File: src/rtl/seq_mult_pkg.sv
// seq_mult_pkg: shared constants for the sequential shift-add multiplier.
//   S_IDLE/S_BUSY/S_DONE : controller state encoding
//   MAX_WIDTH            : largest legal operand width
//   width_legal()        : legality check used at elaboration
package seq_mult_pkg;

    localparam int unsigned MAX_WIDTH = 32;

    localparam logic [1:0] S_IDLE = 2'd0;
    localparam logic [1:0] S_BUSY = 2'd1;
    localparam logic [1:0] S_DONE = 2'd2;

    function automatic bit width_legal(input int unsigned w);
        return (w >= 2) && (w <= MAX_WIDTH);
    endfunction

endpackage

File: src/rtl/seq_mult_ctrl.sv
// seq_mult_ctrl: FSM, step counter and handshake outputs for seq_multiplier.
// Ports:
//   clk, rst_n        clock, asynchronous active-low reset
//   i_in_valid        operands offered
//   i_out_ready       consumer accepts the product
//   o_in_ready        high only in IDLE
//   o_out_valid       high only in DONE
//   o_busy            high in BUSY and DONE
//   o_load            accept strobe: datapath latches operands
//   o_step            one shift-add step this cycle
//   o_finish          last step: datapath registers the product
//   o_cnt             current step index (shift amount)
module seq_mult_ctrl
    import seq_mult_pkg::*;
#(
    parameter int unsigned WIDTH = 4,
    parameter int unsigned CNT_W = $clog2(WIDTH + 1)
) (
    input  logic             clk,
    input  logic             rst_n,
    input  logic             i_in_valid,
    input  logic             i_out_ready,
    output logic             o_in_ready,
    output logic             o_out_valid,
    output logic             o_busy,
    output logic             o_load,
    output logic             o_step,
    output logic             o_finish,
    output logic [CNT_W-1:0] o_cnt
);

    logic [1:0]       r_state;
    logic [1:0]       w_state_d;
    logic [CNT_W-1:0] r_cnt;
    logic [CNT_W-1:0] w_cnt_d;
    logic             w_last;

    assign w_last = (r_state == S_BUSY) && (r_cnt == CNT_W'(WIDTH - 1));

    // State register
    always_ff @(posedge clk or negedge rst_n) begin
        if (!rst_n) begin
            r_state <= S_IDLE;
            r_cnt   <= '0;
        end else begin
            r_state <= w_state_d;
            r_cnt   <= w_cnt_d;
        end
    end

    // Next-state logic
    always_comb begin
        w_state_d = r_state;
        w_cnt_d   = r_cnt;
        case (r_state)
            S_IDLE: begin
                if (i_in_valid) begin
                    w_state_d = S_BUSY;
                    w_cnt_d   = '0;
                end
            end
            S_BUSY: begin
                w_cnt_d = r_cnt + CNT_W'(1);
                if (w_last) begin
                    w_state_d = S_DONE;
                end
            end
            S_DONE: begin
                if (i_out_ready) begin
                    w_state_d = S_IDLE;
                end
            end
            default: w_state_d = S_IDLE;
        endcase
    end

    // Outputs and datapath strobes
    always_comb begin
        o_in_ready  = (r_state == S_IDLE);
        o_out_valid = (r_state == S_DONE);
        o_busy      = (r_state == S_BUSY) || (r_state == S_DONE);
        o_load      = (r_state == S_IDLE) && i_in_valid;
        o_step      = (r_state == S_BUSY);
        o_finish    = w_last;
    end

    assign o_cnt = r_cnt;

endmodule

File: src/rtl/seq_multiplier.sv
// seq_multiplier: radix-2 shift-add multiplier, P = A*B in WIDTH cycles, one op in flight.
// Optional feature macro: SEQ_MULT_SIGNED_EN adds the is_signed port (two's complement mode).
// Ports:
//   clk, rst_n             clock, asynchronous active-low reset
//   in_valid / in_ready    operand handshake (in_ready high only when idle)
//   A, B                   multiplicand, multiplier (WIDTH bits)
//   is_signed              (SEQ_MULT_SIGNED_EN only) treat A/B as signed, sampled with A/B
//   out_valid / out_ready  product handshake
//   P                      product (2*WIDTH bits), held until the next result completes
//   busy                   high while an operation is running or waiting to be taken
module seq_multiplier
    import seq_mult_pkg::*;
#(
    parameter int unsigned WIDTH = 4
) (
    input  logic               clk,
    input  logic               rst_n,
    input  logic               in_valid,
    output logic               in_ready,
    input  logic [WIDTH-1:0]   A,
    input  logic [WIDTH-1:0]   B,
`ifdef SEQ_MULT_SIGNED_EN
    input  logic               is_signed,
`endif
    output logic               out_valid,
    input  logic               out_ready,
    output logic [2*WIDTH-1:0] P,
    output logic               busy
);

    localparam int unsigned CNT_W = $clog2(WIDTH + 1);

    if (!width_legal(WIDTH)) begin : g_bad_width
        $error("seq_multiplier: WIDTH must be in 2..%0d", MAX_WIDTH);
    end

    logic             w_load;
    logic             w_step;
    logic             w_finish;
    logic [CNT_W-1:0] w_cnt;

    seq_mult_ctrl #(
        .WIDTH (WIDTH),
        .CNT_W (CNT_W)
    ) u_ctrl (
        .clk         (clk),
        .rst_n       (rst_n),
        .i_in_valid  (in_valid),
        .i_out_ready (out_ready),
        .o_in_ready  (in_ready),
        .o_out_valid (out_valid),
        .o_busy      (busy),
        .o_load      (w_load),
        .o_step      (w_step),
        .o_finish    (w_finish),
        .o_cnt       (w_cnt)
    );

    logic [WIDTH-1:0]   r_mcand;
    logic [WIDTH-1:0]   r_mplier;
    logic [2*WIDTH-1:0] r_acc;
    logic [2*WIDTH-1:0] r_p;
    logic [WIDTH-1:0]   w_a_mag;
    logic [WIDTH-1:0]   w_b_mag;
    logic [2*WIDTH-1:0] w_addend;
    logic [2*WIDTH-1:0] w_acc_next;
    logic [2*WIDTH-1:0] w_prod;

`ifdef SEQ_MULT_SIGNED_EN
    logic r_neg;
    logic w_neg_in;

    // Multiply magnitudes; the sign is restored when the product is registered.
    assign w_a_mag  = (is_signed && A[WIDTH-1]) ? (~A + WIDTH'(1)) : A;
    assign w_b_mag  = (is_signed && B[WIDTH-1]) ? (~B + WIDTH'(1)) : B;
    assign w_neg_in = is_signed && (A[WIDTH-1] ^ B[WIDTH-1]);
    assign w_prod   = r_neg ? (~w_acc_next + (2*WIDTH)'(1)) : w_acc_next;

    always_ff @(posedge clk or negedge rst_n) begin
        if (!rst_n) begin
            r_neg <= 1'b0;
        end else if (w_load) begin
            r_neg <= w_neg_in;
        end
    end
`else
    assign w_a_mag = A;
    assign w_b_mag = B;
    assign w_prod  = w_acc_next;
`endif

    // Partial product aligned to the current step; only WIDTH+1 bits of the sum can change.
    assign w_addend   = {{WIDTH{1'b0}}, r_mcand} << w_cnt;
    assign w_acc_next = r_mplier[0] ? (r_acc + w_addend) : r_acc;

    always_ff @(posedge clk or negedge rst_n) begin
        if (!rst_n) begin
            r_mcand  <= '0;
            r_mplier <= '0;
            r_acc    <= '0;
        end else if (w_load) begin
            r_mcand  <= w_a_mag;
            r_mplier <= w_b_mag;
            r_acc    <= '0;
        end else if (w_step) begin
            r_acc    <= w_acc_next;
            r_mplier <= r_mplier >> 1;
        end
    end

    // The last step's sum goes straight into P as the FSM enters DONE.
    always_ff @(posedge clk or negedge rst_n) begin
        if (!rst_n) begin
            r_p <= '0;
        end else if (w_finish) begin
            r_p <= w_prod;
        end
    end

    assign P = r_p;

endmodule

File: config.mk
export PLATFORM = ihp-sg13g2
export DESIGN_NAME = seq_multiplier
export DESIGN_NICKNAME = d
export VERILOG_FILES = /design/src/rtl/seq_mult_pkg.sv /design/src/rtl/seq_mult_ctrl.sv /design/src/rtl/seq_multiplier.sv
export SDC_FILE = /design/constraint.sdc
export NUM_CORES = 1
export LEC_CHECK = 0
export BUFFER_PORTS_ARGS = -buffer_cell sg13g2_buf_1
export CAP_MARGIN = 20
export CORE_MARGIN = 20
export CORE_UTILIZATION = 40
export CTS_CLUSTER_SIZE = 4
export DETAILED_ROUTE_END_ITERATION = 7
export SETUP_SLACK_MARGIN = 0.1
export SYNTH_ARGS = -nofsm -noshare
export SYNTH_HDL_FRONTEND = slang
export SYNTH_SLANG_ARGS = --single-unit
File: constraint.sdc
create_clock -name clk -period 2 [get_ports clk]
set_clock_uncertainty 0.05 [all_clocks]
set_input_delay 0.2 -clock clk [delete_from_list [all_inputs] [get_ports clk]]
set_output_delay 0.2 -clock clk [all_outputs]
set_load 0.01 [all_outputs]
# Word level (Yosys, flattened, before mapping)
# Index checks and enable logic that the tools add are counted.
# totals
wordCells,34
memories,0
ramBits,0
regBits,29
mem_bits_ro,0
latch_bits,0
# classes
shifts,1
reduce_logical,8
multipliers,0
muxes,11
div_mod_pow,0
magnitude_cmp,0
n_addsub,2
n_eq_ne,6
bitwise,0
# op_table
cell,n
$mux W8,3
$add A8 B8 Y8,1
$mux W4,2
$shl A4 B3 Y8,1
$mux W2,3
$pmux W2 S3,1
$pmux W3 S2,1
$ne A2 B2 Y1 const B,2
$reduce_bool A2 Y1,2
$add A3 B1 Y3 const B,1
$eq A3 B2 Y1 const B,1
$mux W3,1
$reduce_and A3 Y1,1
$eq A2 B1 Y1 const B,1
$eq A2 B2 Y1 const B,1
$logic_and A1 B1 Y1,2
$logic_not A2 Y1,1
$ne A2 B1 Y1 const B,1
$reduce_and A2 Y1,1
$logic_or A1 B1 Y1,1

# Depth between registers and ports, before layout
# Gate-level depths: netlist (run 1).
# depth
depth_word,5
depth_mapped,10

# Hierarchy
# Synthesis (run 1) repeated with hierarchy kept, for this count alone.
# unflattened
hier_cells,231
area_unflattened_um2,3412.7
# modules_own_cells
mod,n_inst,area_each_um2,cells_each,seq_area_each_um2
seq_multiplier,1,2919.1,199,1175.7
seq_mult_ctrl,1,493.5,32,244.9

# Least setup slack after synthesis (run 1)
# Ideal clock, no wire load.
# synth_timing
path_type,reg-to-reg
start,"register u_ctrl.r_cnt[0], in the netlist u_ctrl.o_cnt[0]"
end,register r_acc[7]
arrival_ns,1.424
required_ns,1.825
path_stages_with_launch,10
n_path_buf,0
synth_period_minus_slack_ns,1.599
setup_ns,0.125
setup_slack_ns,0.401
path_cell_list,dfrbpq_1 mux4_1 nor2b_2 and2_1 a221oi_1 or3_1 nand4_1 and3_1 mux2_1 nand3_1
# synth_between
elab_chain_len,5
# synth_lines
item,line,text
start: declaration,seq_mult_ctrl.sv:34,logic [CNT_W-1:0] r_cnt;
start signal: assignment,seq_mult_ctrl.sv:47,r_cnt <= w_cnt_d;
$shl A4 B3 Y8,seq_multiplier.sv:93,"assign w_addend = {{WIDTH{1'b0}}, r_mcand} << w_cnt;"
$add A8 B8 Y8,seq_multiplier.sv:94,assign w_acc_next = r_mplier[0] ? (r_acc + w_addend) : r_acc;
$mux W8,seq_multiplier.sv:94,
$mux W8,seq_multiplier.sv:105,end else if (w_step) begin
$mux W8,seq_multiplier.sv:101,end else if (w_load) begin
end signal: assignment,seq_multiplier.sv:106,r_acc <= w_acc_next;
end: declaration,seq_multiplier.sv:61,logic [2*WIDTH-1:0] r_acc;
# No other way between the ends. The select of a mux whose other input is x is not followed.
# A chain may end at the register's enable or synchronous reset.

# Worst setup path after layout (run 1)
# Same ends and word-level chain as after synthesis.

==> run_results.csv, run 1 <==
group,metric,value,unit
outcome,status,"finished clean",
power,vdd_ir_drop_max,0.0204,V
global_routing,grt_pass1_vias,1622,
power,power.leakage,276,nW
drt,drc,0,
layout,fin_area,3660,um^2
timing,max_freq,0.558,GHz
drt,drt_iter0_markers,76,
timing,period_needed,1.79,ns
place,place_area,3480,um^2
clocking,cts_max_level,3,
global_routing,grt-ovfl-total,0,
place,portBuffers,22,
synth,syn_area_per_cell,15.6,um^2
drt,viasPerCell,6.27,
place,dp.final_hpwl,4570,um
timing,grt_setup_unrepaired,"false",
critical_path,path_max_fanout,5,
drt,firstDrtPassIters,4,
synth,yosysWarningCount,1,
timing,drv_fanout,0,
synth,synth_seq_cells,29,
critical_path,startpoint,"u_ctrl.o_cnt[0]$_DFFE_PN0P_",
layout,final_cell_count_no_fill,257,
floorplanning,ioPinCount,23,
place,routabilityCongestion,0.514,
floorplanning,start_util,42.0,%
layout,area_growth,11.1,%
global_routing,antenna_found_initial,0,
synth,synth.net_count,224,
timing,finalHoldViolations,0,
job,cap_violations,0,
timing,relSlewSlack,86.1,%
floorplanning,num_rows,23,
layout,layout-drive-gt1-share,7.00,%
drt,num_vias,1611,
critical_path,cp.required,2.05,ns
layout,n_fill_cell,477,
floorplanning,dieArea,17100,um^2
timing,finalCritPeriodShare,89.6,%
critical_path,startpoint_type,"flip-flop",
clocking,cts_root_buf,"buf_4",
synth,ys_types,32,
drt,post_drt_wl_per_cell,23.5,um
synth,synth_cells,212,
floorplanning,die_x,131,um
clocking,clkSlewWorstSetupHoldPaths,0.04,ns
drt,routed_wirelength,6040,um
min_path,hp-class,"in2reg",
clocking,clk_latency,0.22,ns
synth,syn_area,3300,um^2
timing,worst_pin_slew,0.348,ns
critical_path,arrival,1.85,ns
layout,diodes,0,
timing,finalSetupTns,0,ns
global_routing,grt.total_usage,5.18,%
clocking,cts_made_buffers,9,
drt,drtAntennaViolNets,0,
min_path,hold_start,"out_ready",
place,placed_cells,242,
floorplanning,core-area,7850,um^2
synth,yosys_most_used_dff,"dfrbpq_1",
timing,setup_viol,0,
global_routing,grt_first_pass_wirelength,9760,um
clocking,cts_sinks,29,
timing,report.final.slew_viol_count,0,
clocking,clock_path_buffers,2,
floorplanning,taps,0,
floorplanning,die_h,131,um
critical_path,worstReg2RegStart,"u_ctrl.o_cnt[0]$_DFFE_PN0P_",
global_routing,grt_max_degree,9,
layout,num-nets-final,268,
critical_path,cp-end-kind,"flip-flop",
power,power_per_cell_area,762,nW/um^2
critical_path,path_class,"reg2reg",
synth,synth-seq-area-share,43.1,%
clocking,tritoncts,"done",
[per-stage QoR]
step / setup slack [ns] / hold slack (ns) / util [%] / total power, mW
2_1_floorplan: 0.401 / 0.217 / - / 2.18
3_3_place_gp: 0.202 / 0.227 / 44.3 / 2.44
3_5_place_dp: 0.170 / 0.229 / 44.3 / 2.45
4_1_cts: 0.147 / 0.0616 / 46.2 / 2.77
5_1_grt: 0.0901 / 0.0651 / 46.7 / 2.98
6_report: 0.207 / 0.0669 / 46.7 / 2.79
[cell usage after synthesis, types with 4 or more instances]
cell      instances  area (um^2)
a22oi_1           9         97.6
a21oi_1          12          109
xnor2_1           5         72.6
inv_1            12         65.3
nand2_1          21          152
xor2_1            5         72.6
and2_1            7         63.5
nand4_1           5         54.4
nor2_1           18          131
mux2_1           11          200
a21o_1            6         76.2
nor2b_1           9         81.6
nand2b_1          4         36.3
buf_1             6         43.5
o21ai_1          14          127
dfrbpq_1         29         1420
nor3_1            4         36.3
nand3_1          11         99.8
[registers in the layout, indices dropped and copies added, names as in the netlist]
name / cells
r_acc: 8
r_mcand: 4
P: 8
u_ctrl.r_state: 2
u_ctrl.o_cnt: 3
r_mplier: 4
[power by group]
group / total, mW / internal (mW) / switching, mW
Clock: 0.308 / 0.168 / 0.139
Combinational: 1.20 / 0.541 / 0.657
Sequential: 1.28 / 1.14 / 0.143
[kinds of logic (layout without fill, tap and decap cells)]
kind of cell    after synthesis  in the layout  synth area share (%)
compound gates               44             44                  13.7
simple gates                 95             95                  25.8
flops                        29             29                  43.1
mux                          13             13                  7.81
xor+xnor                     10             10                  4.40
buf+inv                      21             66                  5.17
[path summary, 6_finish.rpt]
check	endpoint	slack [ns]	cells past startpoint
hold / removal	u_ctrl.r_state[1]$_DFFE_PN0P_	0.07	2
min in group asynchronous	u_ctrl.r_state[1]$_DFFE_PN0P_	0.27	1
hold reg to reg	r_mplier[1]$_DFFE_PN0P_	0.24	2
max in group asynchronous	r_acc[3]$_DFFE_PN0P_	1.17	3
setup / recovery	r_acc[7]$_DFFE_PN0P_	0.21	10
setup reg to reg	r_acc[7]$_DFFE_PN0P_	0.21	10
[layer usage]
metal   GRT usage, %  routed length (um)
Metal5             0                  10
Metal4        0.0823                 155
Metal2          12.4                3050
Metal3          8.70                2820
[critical path, cell delays in order (launching register included)]
cell	delay, ns
dfrbpq_2	0.20
buf_2	0.10
or2_1	0.11
a22oi_1	0.14
o21ai_1	0.14
a221oi_1	0.26
or3_1	0.19
nand4_1	0.14
and3_1	0.13
mux2_1	0.14
nand3_1	0.07
[layout by cell type, fill, tap and decap left out, drive strengths merged]
cell type and instances:
buf 51, dfrbpq 29, nand2 21, nor2 18, inv 15, o21ai 14
a21oi 12, mux2 12, nand3 11, nor2b 11, a22oi 9, and2 7
a21o 6, nand4 5, xnor2 5, xor2 5, nand2b 4, nor3 4
a221oi 3, nand3b 3, or3 3, nor4 3, or2 2, mux4 1
and3 1, and4 1, or4 1
[what timing repair did]
item | in CTS | in global routing
endpoints found under the setup margin | 0 | 3
hold buffers | 0 | 0
setup buffers | 0 | 3
resized for setup | 0 | 5
[layout make-up]
class                      instances  area [um^2]  share of cell area (%)
timing repair buffer              42          310                    8.47
sequential                        29         1420                    38.8
clock inverter                     3         16.3                   0.446
inverter                          12         65.3                    1.78
clock buffer                       9          131                    3.57
multi-input combinational        162         1720                    46.9
No activity file was read; power rests on OpenSTA's default activity.
==> inputs of run 2 (changes only) <==
--- a/config.mk
+++ b/config.mk
@@ -11,7 +11,7 @@
 export CORE_UTILIZATION = 40
 export CTS_CLUSTER_SIZE = 4
 export DETAILED_ROUTE_END_ITERATION = 7
-export SETUP_SLACK_MARGIN = 0.1
+export SETUP_SLACK_MARGIN = 0.05
 export SYNTH_ARGS = -nofsm -noshare
 export SYNTH_HDL_FRONTEND = slang
 export SYNTH_SLANG_ARGS = --single-unit
==> constraint.sdc (replaced) <==
create_clock -name clk -period 2 [get_ports clk]
set_clock_uncertainty 0.05 [all_clocks]
set_input_delay 0.2 -clock clk [delete_from_list [all_inputs] [get_ports clk]]
set_output_delay 0.2 -clock clk [all_outputs]
set_load 0.02 [all_outputs]
==> run 2 against run 1 <==
Compared with the run above:
- register-to-register slack got worse by 0.07 ns
- first-iteration DRC count is 7.9% lower
- sequential power is essentially flat
- wire length fell by 0.50%
- clock-buffer cell count unchanged
- maximum frequency shrank 3.9%
- utilization decreased by 0.30 points
- die area is the same
- worst hold slack improved by 0.0021 ns
- critical endpoint is now P[7]$_DFFE_PN0P_
- highest routed layer is now Metal4
==> run_results.csv, run 2 (same netlist as run 1, synthesis figures left out) <==
group,metric,value,unit
global_routing,grt_max_degree,9,
timing,max_freq,0.536,GHz
timing,setup_viol,0,
timing,finalSetupTns,0,ns
critical_path,ff2ff_path_depth,11,
critical_path,reg2reg_setup_slack,0.13,ns
timing,worst_pin_slew,0.346,ns
floorplanning,dieArea,17100,um^2
drt,num_vias,1587,
critical_path,path_max_fanout,5,
power,clock_power_share,10.9,%
layout,final_cell_count_no_fill,256,
power,p_sw,0.968,mW
clocking,clk_latency,0.22,ns
clocking,cts_root_buf,"buf_4",
clocking,tritoncts,"done",
drt,drtAntennaViolNets,0,
power,seqPwrFrac,45.7,%
floorplanning,ioPinCount,23,
timing,finalCritPeriodShare,93.3,%
timing,finalHoldViolations,0,
timing,drv_fanout,0,
power,p_int,1.84,mW
min_path,hold_path_end,"u_ctrl.r_state[1]$_DFFE_PN0P_",
clocking,clock_path_buffers,2,
layout,diodes,0,
critical_path,path_class,"reg2reg",
critical_path,cp_cell_sequence,"buf_1 > inv_1 > a22oi_1 > buf_1 > nor4_1 > a221oi_1 > or3_1 > nand4_1 > nand4_1 > xor2_1 > a21oi_1",
min_path,hold_start,"out_ready",
floorplanning,start_util,42.0,%
place,placed_cells,242,
clocking,clkSlewWorstSetupHoldPaths,0.04,ns
floorplanning,core-area,7850,um^2
power,power.leakage,277,nW
drt,metal2Wirelength,3050,um
drt,firstDrtPassIters,4,
timing,period_needed,1.87,ns
drt,routed-wl-metal4,140,um
critical_path,cp.required,2.05,ns
floorplanning,num_rows,23,
global_routing,grt-ovfl-total,0,
drt,wl_metal3,2810,um
floorplanning,die_x,131,um
layout,layout-drive-gt1-share,5.47,%
min_path,whs_path_depth,2,
clocking,cts_max_level,3,
power,fin_total_pwr,2.81,mW
power,switching_share,34.4,%
critical_path,startpoint_type,"flip-flop",
critical_path,critPathBufInv,3,
global_routing,grt.total_usage,5.18,%
clocking,cts_made_buffers,9,
layout,layout_commonest_cell,"buf_1",
outcome,status,"finished clean",
critical_path,arrival,1.91,ns
place,routabilityCongestion,0.514,
clocking,cts_sinks,29,
min_path,hp-class,"in2reg",
global_routing,grt_pass1_vias,1622,
critical_path,path_delay_family,"simple AND/OR/NAND/NOR gates",
timing,report.final.slew_viol_count,0,
critical_path,cp-end-kind,"flip-flop",
critical_path,worstReg2RegStart,"u_ctrl.o_cnt[0]$_DFFE_PN0P_",
global_routing,grt_first_pass_wirelength,9760,um
power,power_frac_comb,43.3,%
layout,layout_common_cells,"buf_1 (40), dfrbpq_1 (29), nand2_1 (21)",
critical_path,cpPeakStageDelay,0.22,ns
drt,viasPerCell,6.20,
layout,area_growth,10.3,%
global_routing,antenna_found_initial,0,
timing,relSlewSlack,86.2,%
floorplanning,die_h,131,um
place,portBuffers,22,
drt,topRoutingLayerUsed,"Metal4",
drt,drc,0,
critical_path,crit_path_top_delay_cell,"dfrbpq_1",
drt,routed_wirelength,6010,um
power,power_per_cell_area,772,nW/um^2
power,vdd_ir_drop_max,0.0203,V
place,dp.final_hpwl,4570,um
drt,post_drt_wl_per_cell,23.5,um
timing,grt_setup_unrepaired,"true",
layout,num-nets-final,267,
floorplanning,taps,0,
critical_path,rr_endpoint,"P[7]$_DFFE_PN0P_",
job,cap_violations,0,
drt,drt_iter0_markers,70,
-- run 2: area by class of cell --
cell class | count | area (um^2)
flip-flops and latches | 29 | 1420
fillers | 480 | 4210
clock inverters | 3 | 16.3
multi-input cells | 162 | 1710
clock buffers | 9 | 131
repair buffers | 41 | 299
inverters | 12 | 65.3
-- run 2: power by group through the flow --
stage | logic, mW | registers, mW | clock network (mW)
final | 1.22 | 1.29 | 0.307
after floorplan | 0.930 | 1.29 | 0
after detailed placement | 1.20 | 1.30 | 0
after global routing | 1.35 | 1.31 | 0.343
after global placement | 1.19 | 1.29 | 0
after CTS | 1.21 | 1.29 | 0.319
-- run 2: metal layers --
metal | global-route usage (%) | vias up
Metal3 | 8.70 | 23
Metal5 | 0 | -
Metal4 | 0.0823 | 0
Metal2 | 12.4 | 710
Metal1 | - | 854
-- run 2: worst max path at each step --
stage,end,slack (ns),depth (start not counted),from
after detailed placement,r_acc[7]$_DFFE_PN0P_,0.17,10,u_ctrl.o_cnt[0]$_DFFE_PN0P_
final,P[7]$_DFFE_PN0P_,0.13,11,u_ctrl.o_cnt[0]$_DFFE_PN0P_
after CTS,r_acc[7]$_DFFE_PN0P_,0.15,10,u_ctrl.o_cnt[0]$_DFFE_PN0P_
after global routing,P[7]$_DFFE_PN0P_,0.03,11,u_ctrl.o_cnt[0]$_DFFE_PN0P_
after floorplan,r_acc[7]$_DFFE_PN0P_,0.40,9,u_ctrl.o_cnt[0]$_DFFE_PN0P_
after global placement,r_acc[7]$_DFFE_PN0P_,0.20,10,u_ctrl.o_cnt[0]$_DFFE_PN0P_
-- run 2: what timing repair did --
item | CTS | global route
setup endpoints to repair | 0 | 1
setup buffers | 0 | 2
hold buffers | 0 | 0
gates resized for setup | 0 | 1
-- run 2: stage by stage --
step	setup slack [ns]	area (um^2)	hold WS (ns)	util [%]
3_5_place_dp	0.170	3480	0.229	44.3
2_1_floorplan	0.401	3300	0.217	-
5_1_grt	0.0303	3640	0.0651	46.4
4_1_cts	0.147	3620	0.0616	46.2
3_3_place_gp	0.202	3480	0.227	44.3
6_report	0.134	3640	0.0690	46.4
==> inputs of run 3 (changes only) <==
--- a/config.mk
+++ b/config.mk
@@ -8,9 +8,10 @@
 export BUFFER_PORTS_ARGS = -buffer_cell sg13g2_buf_1
 export CAP_MARGIN = 20
 export CORE_MARGIN = 20
-export CORE_UTILIZATION = 40
+export CORE_UTILIZATION = 58
 export CTS_CLUSTER_SIZE = 4
 export DETAILED_ROUTE_END_ITERATION = 7
+export PLACE_DENSITY = 0.81
 export SETUP_SLACK_MARGIN = 0.05
 export SYNTH_ARGS = -nofsm -noshare
 export SYNTH_HDL_FRONTEND = slang
==> run 3 against run 2 <==
Compared with the run above:
- sequential power barely moved
- wire length fell by 2.5%
- worst hold slack improved by 0.020 ns
==> run_results.csv, run 3 (same netlist as run 1, synthesis figures left out) <==
group,metric,value,unit
outcome,status,"finished clean",
layout,regArea,1420,um^2
min_path,whs_path_depth,2,
global_routing,grt_first_pass_wirelength,9290,um
global_routing,grt_pass1_vias,1572,
timing,relSlewSlack,86.0,%
clocking,ctsHoldBuffers,0,
job,cap_violations,0,
drt,drt_iter0_markers,174,
timing,finalCritPeriodShare,90.3,%
drt,viasPerCell,6.30,
critical_path,path_max_fanout,6,
clocking,cts_root_buf,"buf_4",
timing,max_freq,0.554,GHz
clocking,clkSlewWorstSetupHoldPaths,0.04,ns
timing,postLayoutSetupSlackWorst,0.195,ns
global_routing,grt.total_usage,6.14,%
clocking,clock_path_buffers,2,
drt,firstDrtPassIters,4,
floorplanning,die_x,115,um
layout,diodes,0,
timing,worst_pin_slew,0.351,ns
timing,report.final.slew_viol_count,0,
critical_path,startpoint_type,"flip-flop",
power,power.leakage,126,nW
floorplanning,dieArea,13300,um^2
timing,period_needed,1.81,ns
drt,routed_wirelength,5850,um
layout,num-nets-final,269,
floorplanning,taps,0,
drt,num_vias,1626,
place,dp.final_hpwl,4460,um
timing,setup_viol,0,
floorplanning,start_util,61.3,%
floorplanning,num_rows,19,
drt,drc,0,
critical_path,reg2reg_setup_slack,0.19,ns
clocking,cts_made_buffers,9,
layout,layout_commonest_cell,"buf_1",
layout,multiInputGateArea,1710,um^2
clocking,cts_sinks,29,
floorplanning,ioPinCount,23,
place,routabilityCongestion,0.500,
power,power_per_cell_area,774,nW/um^2
critical_path,cp.required,2.05,ns
critical_path,rr_endpoint,"r_acc[7]$_DFFE_PN0P_",
min_path,hold_start,"out_ready",
clocking,clk_latency,0.22,ns
timing,grt_setup_unrepaired,"false",
min_path,hold_path_end,"u_ctrl.r_state[1]$_DFFE_PN0P_",
drt,drtAntennaViolNets,0,
timing,finalHoldViolations,0,
floorplanning,die_h,115,um
global_routing,grt_max_degree,9,
layout,layout-drive-gt1-share,6.59,%
place,dp_slack,0.110,ns
floorplanning,core-area,5380,um^2
timing,drv_fanout,0,
critical_path,worstReg2RegStart,"r_mcand[0]$_DFFE_PN0P_",
layout,layout_common_cells,"buf_1 (41), dfrbpq_1 (27), nand2_1 (21)",
clocking,tritoncts,"done",
place,portBuffers,22,
critical_path,path_class,"reg2reg",
min_path,hp-class,"in2reg",
layout,area_growth,10.9,%
timing,finalSetupTns,0,ns
critical_path,cp-end-kind,"flip-flop",
critical_path,ff2ff_path_depth,10,
global_routing,grt-ovfl-total,0,
critical_path,arrival,1.86,ns
clocking,cts_max_level,3,
global_routing,antenna_found_initial,0,
power,vdd_ir_drop_max,0.0115,V
layout,n_fill_cell,271,
drt,post_drt_wl_per_cell,22.7,um
==> run 3: changes by cell type in the layout (fill, tap and decap cells not counted) <==
cell      delta
buf_1        +1
buf_2        +1
dfrbpq_1     -2
dfrbpq_2     +2
==> run 3: final cells by class <==
| type | instances | share of cell area [%] |
|---|---|---|
| inverters | 12 | 1.78 |
| multi-input cells | 162 | 46.7 |
| clock buffers | 9 | 3.57 |
| repair buffers | 43 | 8.63 |
| clock inverters | 3 | 0.446 |
| flip-flops and latches | 29 | 38.9 |
==> run 3: power breakdown <==
group          switching [mW]  internal, mW  total, mW
logic                   0.689         0.539       1.23
registers               0.146          1.14       1.29
clock network           0.147         0.169      0.316
total                   0.983          1.85       2.83
==> run 3: routing by layer <==
metal   wire length [um]  global-route usage, %
Metal2              3150                   15.5
Metal5                 0                      0
Metal3              2440                   9.58
Metal4               267                  0.246
==> run 3: per-stage QoR <==
step | hold slack (ns) | area, um^2 | power [mW] | cells | util, %
3_5_place_dp | 0.233 | 3480 | 2.49 | 243 | 64.8
3_3_place_gp | 0.229 | 3480 | 2.47 | 243 | 64.8
5_1_grt | 0.0882 | 3660 | 3.02 | 258 | 68.0
6_report | 0.0890 | 3660 | 2.83 | 258 | 68.0
4_1_cts | 0.0845 | 3630 | 2.81 | 255 | 67.5
2_1_floorplan | 0.217 | 3300 | 2.22 | 212 | -
==> run 3: critical path, stage by stage (launching register included) <==
cell and delay, ns:
dfrbpq_1 0.23, buf_2 0.12, a21o_1 0.11, a22oi_1 0.13
o21ai_1 0.14, a221oi_1 0.24, or3_1 0.18, nand4_1 0.15
and3_1 0.14, mux2_1 0.14, nand3_1 0.07
==> run 3: how the worst max path moves through the flow <==
stage / from / end / slack, ns / depth (start not counted)
final: r_mcand[0]$_DFFE_PN0P_ / r_acc[7]$_DFFE_PN0P_ / 0.19 / 10
after detailed placement: u_ctrl.o_cnt[0]$_DFFE_PN0P_ / r_acc[7]$_DFFE_PN0P_ / 0.11 / 10
after floorplan: u_ctrl.o_cnt[0]$_DFFE_PN0P_ / r_acc[7]$_DFFE_PN0P_ / 0.40 / 9
after global placement: u_ctrl.o_cnt[0]$_DFFE_PN0P_ / r_acc[7]$_DFFE_PN0P_ / 0.22 / 10
after global routing: u_ctrl.o_cnt[0]$_DFFE_PN0P_ / r_acc[7]$_DFFE_PN0P_ / 0.03 / 10
after CTS: u_ctrl.o_cnt[0]$_DFFE_PN0P_ / r_acc[7]$_DFFE_PN0P_ / 0.08 / 10
==> run 3: timing repair <==
action	in CTS	in global routing
setup buffers	0	3
resized for setup	0	4
setup endpoints to repair	0	8
